`src/rtl/regfile_ctrl_pkg.sv`:
```
// Shared constants for the regfile writeback path.
// Requester indices fix the priority-ring order of the write port.
package regfile_ctrl_pkg;

    localparam int NREQ_DEF = 3;

    localparam int REQ_ALU    = 0;
    localparam int REQ_LOAD   = 1;
    localparam int REQ_MULDIV = 2;

    localparam logic [4:0] REG_ZERO = 5'd0;

endpackage

```
`src/rtl/rr_arbiter.sv`:
```
// Round-robin arbiter: scans from ptr_i upward (mod N) for the first valid.
// Purely combinational; the caller owns the pointer register.
module rr_arbiter #(
    parameter int N  = 3,
    parameter int PW = (N > 1) ? $clog2(N) : 1
) (
    input  logic [N-1:0]  valid_i,
    input  logic [PW-1:0] ptr_i,
    output logic [N-1:0]  grant_o,
    output logic [PW-1:0] idx_o,
    output logic          any_o
);

    int cand;

    always_comb begin
        grant_o = '0;
        idx_o   = '0;
        any_o   = 1'b0;
        cand    = 0;
        for (int i = 0; i < N; i++) begin
            cand = int'(ptr_i) + i;
            if (cand >= N) cand = cand - N;
            if (!any_o && valid_i[cand]) begin
                any_o         = 1'b1;
                grant_o[cand] = 1'b1;
                idx_o         = PW'(cand);
            end
        end
    end

endmodule

```
`src/rtl/regfile_wb_arbiter.sv`:
```
// Regfile write-port arbiter: round-robin among writeback sources,
// registered write stage, and a RAW pending-write scoreboard.
module regfile_wb_arbiter
    import regfile_ctrl_pkg::*;
#(
    parameter int NREQ   = NREQ_DEF,
    parameter int DATA_W = 32
) (
    input  logic                        clk,
    input  logic                        reset,
    input  logic [NREQ-1:0]             req_valid,
    input  logic [NREQ-1:0][4:0]        req_addr,
    input  logic [NREQ-1:0][DATA_W-1:0] req_data,
    output logic [NREQ-1:0]             req_ready,
    output logic                        wen,
    output logic [4:0]                  write_addr,
    output logic [DATA_W-1:0]           write_data,
    input  logic                        set_busy,
    input  logic [4:0]                  set_addr,
    output logic [31:0]                 busy_mask
);

    localparam int PW = (NREQ > 1) ? $clog2(NREQ) : 1;

    logic [PW-1:0]     rr_ptr_q, rr_ptr_d;
    logic              wen_q, wen_d;
    logic [4:0]        waddr_q, waddr_d;
    logic [DATA_W-1:0] wdata_q, wdata_d;
    logic [31:0]       busy_q, busy_d;

    logic [NREQ-1:0]   valid_eff;
    logic [NREQ-1:0]   gnt;
    logic [PW-1:0]     gnt_idx;
    logic              gnt_any;

    // Nothing is consumed while reset is held.
    assign valid_eff = req_valid & {NREQ{reset}};

    rr_arbiter #(.N(NREQ), .PW(PW)) u_arb (
        .valid_i (valid_eff),
        .ptr_i   (rr_ptr_q),
        .grant_o (gnt),
        .idx_o   (gnt_idx),
        .any_o   (gnt_any)
    );

    always_comb begin
        rr_ptr_d = rr_ptr_q;
        wen_d    = 1'b0;
        waddr_d  = waddr_q;
        wdata_d  = wdata_q;
        if (gnt_any) begin
            waddr_d  = req_addr[gnt_idx];
            wdata_d  = req_data[gnt_idx];
            wen_d    = (req_addr[gnt_idx] != REG_ZERO);
            rr_ptr_d = (gnt_idx == PW'(NREQ - 1)) ? '0 : gnt_idx + 1'b1;
        end
    end

    // Set after clear so a new producer wins over the retiring one.
    always_comb begin
        busy_d = busy_q;
        if (wen_q) busy_d[waddr_q] = 1'b0;
        if (set_busy && set_addr != REG_ZERO) busy_d[set_addr] = 1'b1;
        busy_d[0] = 1'b0;
    end

    always_ff @(posedge clk or negedge reset) begin
        if (!reset) begin
            rr_ptr_q <= '0;
            wen_q    <= 1'b0;
            waddr_q  <= '0;
            wdata_q  <= '0;
            busy_q   <= '0;
        end else begin
            rr_ptr_q <= rr_ptr_d;
            wen_q    <= wen_d;
            waddr_q  <= waddr_d;
            wdata_q  <= wdata_d;
            busy_q   <= busy_d;
        end
    end

    assign req_ready  = gnt;
    assign wen        = wen_q;
    assign write_addr = waddr_q;
    assign write_data = wdata_q;
    assign busy_mask  = busy_q;

endmodule

```
`config.mk`:
```
export PLATFORM = asap7
export DESIGN_NAME = regfile_wb_arbiter
export DESIGN_NICKNAME = d
export VERILOG_FILES = /design/src/rtl/regfile_ctrl_pkg.sv /design/src/rtl/rr_arbiter.sv /design/src/rtl/regfile_wb_arbiter.sv
export SDC_FILE = /design/constraint.sdc
export NUM_CORES = 1
export LEC_CHECK = 0
export ABC_AREA = 1
export BUFFER_PORTS_ARGS = -buffer_cell BUFx3_ASAP7_75t_R
export CAP_MARGIN = 10
export CORE_MARGIN = 1.2
export CORE_UTILIZATION = 51
export CORNER = TC
export CTS_CLUSTER_SIZE = 25
export DETAILED_ROUTE_END_ITERATION = 8
export GPL_TIMING_DRIVEN = 0
export PLACE_DENSITY_LB_ADDON = 0.12
export RECOVER_POWER = 50
export SLEW_MARGIN = 20
export SYNTH_ARGS = -nofsm -noshare
export SYNTH_HDL_FRONTEND = slang
export SYNTH_SLANG_ARGS = --single-unit
```
`constraint.sdc`:
```
# times in ps, capacitances in fF
create_clock -name clk -period 390 [get_ports clk]
set_clock_uncertainty 5 [all_clocks]
set_input_delay 19.5 -clock clk [delete_from_list [all_inputs] [get_ports clk]]
set_output_delay 19.5 -clock clk [all_outputs]
set_load 0.5 [all_outputs]
```
==> flow_metrics.py, run 1 <==
metrics = {
    "critical_path": {
        "crit_type": "flop to output pin",
        "start_kind": "flop",
        "crit_path_max_incr_delay_ps": 77,
        "cp.depth": 12,
        "critPathBufInv": 3,
        "cp-end-kind": "output pin",
        "crit_top_cell": "NAND2x2",
        "critical-path-top-delay-family": "simple AND/OR/NAND/NOR gates",
        "arrival_ps": 363,
        "cp_slowest_cell": "DFFASRHQNx1",
        "critPathMaxFanout": 6,
        "cp.required_ps": 366,
        "reg2reg_slack_ps": 6,
        "path_cells": "INVx4 -> NAND2x2 -> NAND2x2 -> NOR2x1 -> NOR2x1 -> NAND2x1 -> OAI21x1 -> NOR2x2 -> BUFx6f -> NAND2x2 -> NOR2x2 -> BUFx3",
        "rr_worst_depth": 14,
    },
    "cells_and_area": {
        "drive_above_1_share_pct": 51.9,
        "layout_commonest_cell": "BUFx3",
        "layoutNonFillerInstCount": 976,
        "post-route-util_pct": 78.2,
        "nets": 1011,
        "diodes": 0,
        "area_growth_pct": 49.5,
        "final_area_um2": 96.8,
        "final_cell_mix": "190 x BUFx3, 115 x OA21x2, 115 x BUFx2",
    },
    "timing": {
        "relSlewSlack_pct": -0.241,
        "period_share_pct": 99.4,
        "max_clock_freq_mhz": 2580,
        "tns_ps": 0,
        "worst_hold_slack_ps": 0.920,
        "finalSetupViolCount": 0,
        "finalCriticalPeriod_ps": 388,
        "worstMarginPinSlew_ps": 321,
        "grt_setup_unrepaired": "yes",
        "finalMaxSlewViolations": 11,
        "finalHoldViolations": 0,
    },
    "route": {
        "postRouteWirelength_mm": 1.79,
        "wl_per_cell_um": 1.84,
        "drcViolationCount": 0,
        "dr_total_vias": 5958,
        "drt_iter0_drc": 106,
        "viasPerCell": 6.10,
        "ant_nets": 0,
        "drt_pass1_iterations": 4,
    },
    "synth": {
        "avgSynthCellArea_um2": 0.126,
        "syn_area_um2": 64.8,
        "ys_ff_latch": 71,
        "ys_types": 27,
        "netlist_instances": 513,
        "synth_warnings": 1,
        "ys_seq_area_share_pct": 41.6,
    },
    "floorplanning": {
        "die_area_um2": 187,
        "ios": 195,
        "core-area_um2": 124,
        "dieHeight_um": 13.7,
        "rows": 41,
        "start_util_pct": 52.3,
        "die_x_um": 13.7,
    },
    "grt": {
        "grt-ovfl-total": 0,
        "grt_util_m4_pct": 5.70,
        "gr-max-usage-layer": "M3",
        "track_usage_pct": 11.9,
        "use_m2_pct": 23.1,
        "grt_pass1_wl_mm": 2.80,
        "grt_max_degree": 72,
        "m3_usage_pct": 24.7,
        "grt_pass1_vias": 5881,
    },
    "power_and_ir_drop": {
        "power.density_mw_per_mm2": 18500,
        "ir_drop_uv": 11000,
        "power.static_leakage_nw": 76.6,
    },
    "outcome": {
        "violations": "max-slew violations",
        "status": "complete, but fails checks",
    },
    "run": {
        "maxCapViolCount": 0,
    },
    "min_path": {
        "hold_path_depth": 3,
        "min-delay-path-class": "input port to flop",
    },
    "place": {
        "postPlaceCellArea_um2": 87.1,
        "portBuffers": 193,
        "numPlacedInstances": 858,
        "place.gp.congestion": 0.559,
        "hpwl_mm": 1.34,
    },
    "clocking": {
        "cts_tree": "built",
        "clkSlewWorstSetupHoldPaths_ps": 26,
        "clkLatencyLatePin_ps": 64,
        "numCtsBuffers": 9,
        "cts-root-buf": "BUFx4",
        "clock_sinks": 71,
        "cts_buffer_depth": 2,
        "ctsHtreeMaxLevel": 3,
    },
}
==> path summary, 6_finish.rpt <==
| check | endpoint | startpoint |
|---|---|---|
| setup / recovery | req_ready[0] | rr_ptr_q[0] |
| hold reg to reg | busy_mask[21] | busy_mask[21] |
| hold / removal | busy_mask[11] | set_addr[0] |
| setup reg to reg | write_data[11] | rr_ptr_q[0] |
| max in group asynchronous | write_data[7] | reset |
| min in group asynchronous | rr_ptr_q[0] | reset |
==> metal layers <==
layer  vias up  routed length [um]
M7           -                   0
M6           0                   0
M5           0                 118
M4         110                 241
M3         478                 861
M2        3030                 570
M1        2340                   -
==> Yosys cell counts <==
cell / number / area, um^2
AND2x2: 3 / 0.262
AND3x1: 22 / 1.92
AND5x1: 2 / 0.233
AO21x1: 69 / 6.04
AO221x1: 1 / 0.146
AOI21x1: 2 / 0.233
BUFx12f: 3 / 0.787
BUFx2: 13 / 0.948
BUFx3: 3 / 0.262
BUFx4f: 2 / 0.233
BUFx6f: 3 / 0.437
DFFASRHQNx1: 71 / 26.9
INVx1: 101 / 4.42
INVx2: 2 / 0.117
INVx4: 2 / 0.175
NAND2x1: 44 / 3.85
NAND2x2: 3 / 0.437
NAND3x1: 1 / 0.160
NOR2x1: 17 / 1.49
NOR2x2: 3 / 0.437
NOR3x1: 2 / 0.321
OA21x2: 115 / 11.7
OAI21x1: 22 / 2.57
OAI22x1: 2 / 0.292
OR3x1: 3 / 0.262
TIEHIx1: 1 / 0.0437
TIELOx1: 1 / 0.0437
==> area by class of cell <==
class | instances | area, um^2
multi-input combinational | 311 | 30.4
sequential | 71 | 26.9
tap | 82 | 2.39
timing repair buffer | 295 | 24.5
clock inverter | 5 | 0.467
fill | 622 | 26.9
buffer | 24 | 2.81
clock buffer | 11 | 1.33
tie | 72 | 3.15
inverter | 105 | 4.77
==> state kept, by name, summed over array words and instances (netlist names) <==
name,count
busy_mask,31
rr_ptr_q,2
write_addr,5
write_data,32
wen,1
==> cells by family after synthesis <==
| kind of cell | after synthesis | share of synthesized area, % |
|---|---|---|
| buffers and inverters | 129 | 11.4 |
| flip-flops | 71 | 41.6 |
| AND/OR/NAND/NOR | 100 | 14.5 |
| other | 2 | 0.135 |
| AO/OA/AOI/OAI | 211 | 32.4 |
==> power breakdown <==
group	total [mW]	switching, mW	internal, mW
sequential	0.463	0.0724	0.390
clock	0.154	0.0845	0.0699
combinational	1.18	0.504	0.673
total	1.79	0.661	1.13
==> worst reg2reg max path, stage delays in order (launching register included) <==
cell and delay, ps:
DFFASRHQNx1 77, BUFx6f 30, NAND2x2 19, NOR2x1 16
NOR2x1 14, NAND2x1 13, NAND2x1 21, OAI21x1 20
NOR2x2 22, BUFx3 24, BUFx12f 20, BUFx12f 21
OA21x2 24, OA21x2 22, OA21x2 21
==> what timing repair did <==
action                                 in CTS  in global routing
hold buffers                               88                  1
endpoints found under the hold margin     140                  1
setup endpoints to repair                  32                 31
pin swaps                                   3                  4
setup buffers                               8                  5
==> per-stage QoR <==
stage               total power, mW  worst slack [ps]
detailed placement             1.57             -59.8
CTS                            1.78              1.38
global route                   1.86             -9.74
global placement               1.55             -53.8
finish                         1.79              2.46
floorplan                      1.27              28.8
No activity file was read; power rests on OpenSTA's default activity.
==> run 2, diff against run 1 <==
--- a/config.mk
+++ b/config.mk
@@ -19,4 +19,6 @@
 export SLEW_MARGIN = 20
 export SYNTH_ARGS = -nofsm -noshare
 export SYNTH_HDL_FRONTEND = slang
+export SYNTH_HIERARCHICAL = 1
+export SYNTH_MINIMUM_KEEP_SIZE = 0
 export SYNTH_SLANG_ARGS = --single-unit
==> flow_metrics.py, run 2 <==
metrics = {
    "critical_path": {
        "critical-path-top-delay-family": "simple AND/OR/NAND/NOR gates",
        "rr_worst_depth": 14,
        "arrival_ps": 422,
        "reg2reg_slack_ps": 8,
        "crit_type": "flop to flop",
        "startpoint": "rr_ptr_q[1]",
        "r2r-start": "rr_ptr_q[1]",
        "path_cells": "INVx2 -> INVx8 -> NAND2x2 -> NOR2x2 -> NOR2x1 -> NAND2x1 -> NOR2x1 -> AOI21x1 -> NAND2x2 -> INVx5 -> NOR2x2 -> BUFx6f -> AO22x2 -> AO21x2",
        "cp.required_ps": 430,
        "crit_path_max_incr_delay_ps": 70,
        "cp_slowest_cell": "DFFASRHQNx1",
        "cp.depth": 14,
        "cp-end-kind": "flop",
        "critPathBufInv": 4,
        "reg2reg_to": "write_data[6]",
        "start_kind": "flop",
        "critPathMaxFanout": 8,
    },
    "cells_and_area": {
        "layoutNonFillerInstCount": 956,
        "largest_register_ffs": 32,
        "final_area_um2": 97.5,
        "layout_commonest_cell": "BUFx3",
        "final_cell_mix": "181 x BUFx3, 145 x BUFx2, 94 x INVx1",
        "drive_above_1_share_pct": 53.8,
        "area_growth_pct": 54.2,
        "nets": 993,
        "diodes": 0,
    },
    "timing": {
        "finalCriticalPeriod_ps": 382,
        "worst_hold_slack_ps": 3.46,
        "period_share_pct": 98.0,
        "finalSetupViolCount": 0,
        "worstMarginPinSlew_ps": 327,
        "finalMaxSlewViolations": 47,
        "grt_setup_unrepaired": "yes",
        "max_clock_freq_mhz": 2620,
        "relSlewSlack_pct": -2.10,
        "finalWorstSetupSlack_ps": 7.75,
        "finalHoldViolations": 0,
    },
    "synth": {
        "synth_commonest_cells": "96 x INVx1, 71 x DFFASRHQNx1, 60 x AO21x1, 45 x AO22x1",
        "ys_ff_latch": 71,
        "synth_top_cell_area_share_pct": 42.6,
        "synth_warnings": 33,
        "avgSynthCellArea_um2": 0.135,
        "async_flop_share_pct": 100,
        "ys_seq_area_share_pct": 42.6,
        "ys_types": 34,
        "netlist_instances": 470,
        "synth_ff_type": "DFFASRHQNx1",
        "synth.area.top_cells": "DFFASRHQNx1 43%, AO22x1 9.3%, AO21x1 8.3%, INVx1 6.6%, OA22x2 4.4%",
        "yosysTopAreaCell": "DFFASRHQNx1",
        "syn_area_um2": 63.2,
        "synth.most_common_cell": "INVx1",
    },
    "floorplanning": {
        "die_area_um2": 183,
        "ios": 195,
        "dieHeight_um": 13.5,
        "core-area_um2": 120,
        "die_x_um": 13.5,
        "rows": 40,
        "start_util_pct": 52.9,
    },
    "place": {
        "hpwl_mm": 1.30,
        "place.gp.congestion": 0.583,
        "portBuffers": 192,
        "numPlacedInstances": 812,
        "postPlaceCellArea_um2": 85.4,
        "place_ws_ps": -93.9,
    },
    "route": {
        "viasPerCell": 6.39,
        "dr_total_vias": 6112,
        "drt_iter0_drc": 84,
        "drcViolationCount": 0,
        "wl_per_cell_um": 1.99,
        "postRouteWirelength_mm": 1.90,
        "drt_pass1_iterations": 4,
        "ant_nets": 0,
    },
    "grt": {
        "track_usage_pct": 12.4,
        "grt-ovfl-total": 0,
        "grt_pass1_wl_mm": 2.92,
        "grt_pass1_vias": 5951,
        "grt_max_degree": 72,
    },
    "clocking": {
        "cts-root-buf": "BUFx4",
        "clkSlewWorstSetupHoldPaths_ps": 25,
        "clock_sinks": 71,
        "cts_buffer_depth": 2,
        "ctsHtreeMaxLevel": 3,
        "cts_tree": "built",
        "clkLatencyLatePin_ps": 63,
        "numCtsBuffers": 9,
    },
    "min_path": {
        "hold_end": "write_data[25]",
        "min_from": "req_data[89]",
        "min-delay-path-class": "input port to flop",
        "hold_path_depth": 4,
    },
    "outcome": {
        "violations": "max-slew violations",
        "status": "complete, but fails checks",
    },
    "power_and_ir_drop": {
        "ir_drop_uv": 9610,
        "power.static_leakage_nw": 75.9,
        "power.density_mw_per_mm2": 15000,
    },
    "run": {
        "maxCapViolCount": 0,
    },
}
==> run 2: cell types whose count changed in the layout (fill, tap and decap cells not counted), moves of 8 or more <==
cell and change:
NAND2x1 -30, BUFx6f +8, BUFx2 +30, OA21x2 -96, OA22x2 +19, AO21x1 -9, OR3x1 +12, BUFx3 -9
OAI21x1 -8, AO22x1 +16, INVx2 +8, AO21x2 +11, AO22x2 +29
==> run 2: worst max path at each step <==
stage                      to  slack, ps
6_report        write_data[6]          8
4_1_cts         write_data[7]         -5
3_5_place_dp              wen        -94
5_1_grt        write_data[28]         -5
2_1_floorplan             wen         13
3_3_place_gp              wen        -91
==> run 2: power by group <==
part / leakage [nW] / switching [mW] / internal, mW
combinational: 61.0 / 0.396 / 0.490
clock: 2.26 / 0.0784 / 0.0756
sequential: 12.6 / 0.0465 / 0.372
==> run 2: logic make-up after synthesis <==
group | Yosys count | synth area share (%)
compound gates | 174 | 30.6
other cells | 2 | 0.138
flops | 71 | 42.6
buf+inv | 136 | 13.1
simple gates | 87 | 13.6
==> run 2: stage by stage <==
stage	total power, mW	utilization [%]	setup TNS, ps
6_report	1.46	81.6	0
5_1_grt	1.51	81.6	-79.0
4_1_cts	1.46	81.6	-87.6
3_5_place_dp	1.22	71.5	-3077
3_3_place_gp	1.21	71.5	-2934
2_1_floorplan	0.956	-	0
==> run 2: worst reg2reg max path, stage by stage, from the launching register on <==
cell,delay (ps)
DFFASRHQNx1,70
INVx2,29
INVx8,15
NAND2x2,19
NOR2x2,15
NOR2x1,14
NAND2x1,11
NOR2x1,17
AOI21x1,17
NAND2x2,29
INVx5,14
NOR2x2,32
BUFx6f,32
AO22x2,24
AO21x2,21
==> run 2: repair_timing <==
item                       in CTS  in global routing
hold endpoints to repair      129                  7
setup buffers                   5                  4
cloned                          7                  1
hold buffers                  114                  1
setup endpoints to repair      33                 34
pin swaps                      20                 16
==> run 2: final cells by class <==
type	instances	area, um^2
Tap cell	80	2.33
Inverter	108	5.13
Fill cell	526	22.0
Multi-Input combinational cell	263	28.7
Tie cell	72	3.15
Sequential cell	71	26.9
Clock inverter	4	0.306
Clock buffer	12	1.50
Timing Repair Buffer	322	26.8
Buffer	24	2.73
==> run 2: metal layers <==
| layer | routed length, um | global-route usage [%] | share of wire, % | vias up |
|---|---|---|---|---|
| M7 | 0 | 0 | 0 | - |
| M6 | 0 | 0 | 0 | 0 |
| M5 | 139 | 5.45 | 7.3 | 0 |
| M4 | 245 | 4.24 | 13 | 118 |
| M3 | 922 | 25.1 | 49 | 549 |
| M2 | 593 | 26.4 | 31 | 3151 |
| M1 | - | - | - | 2294 |
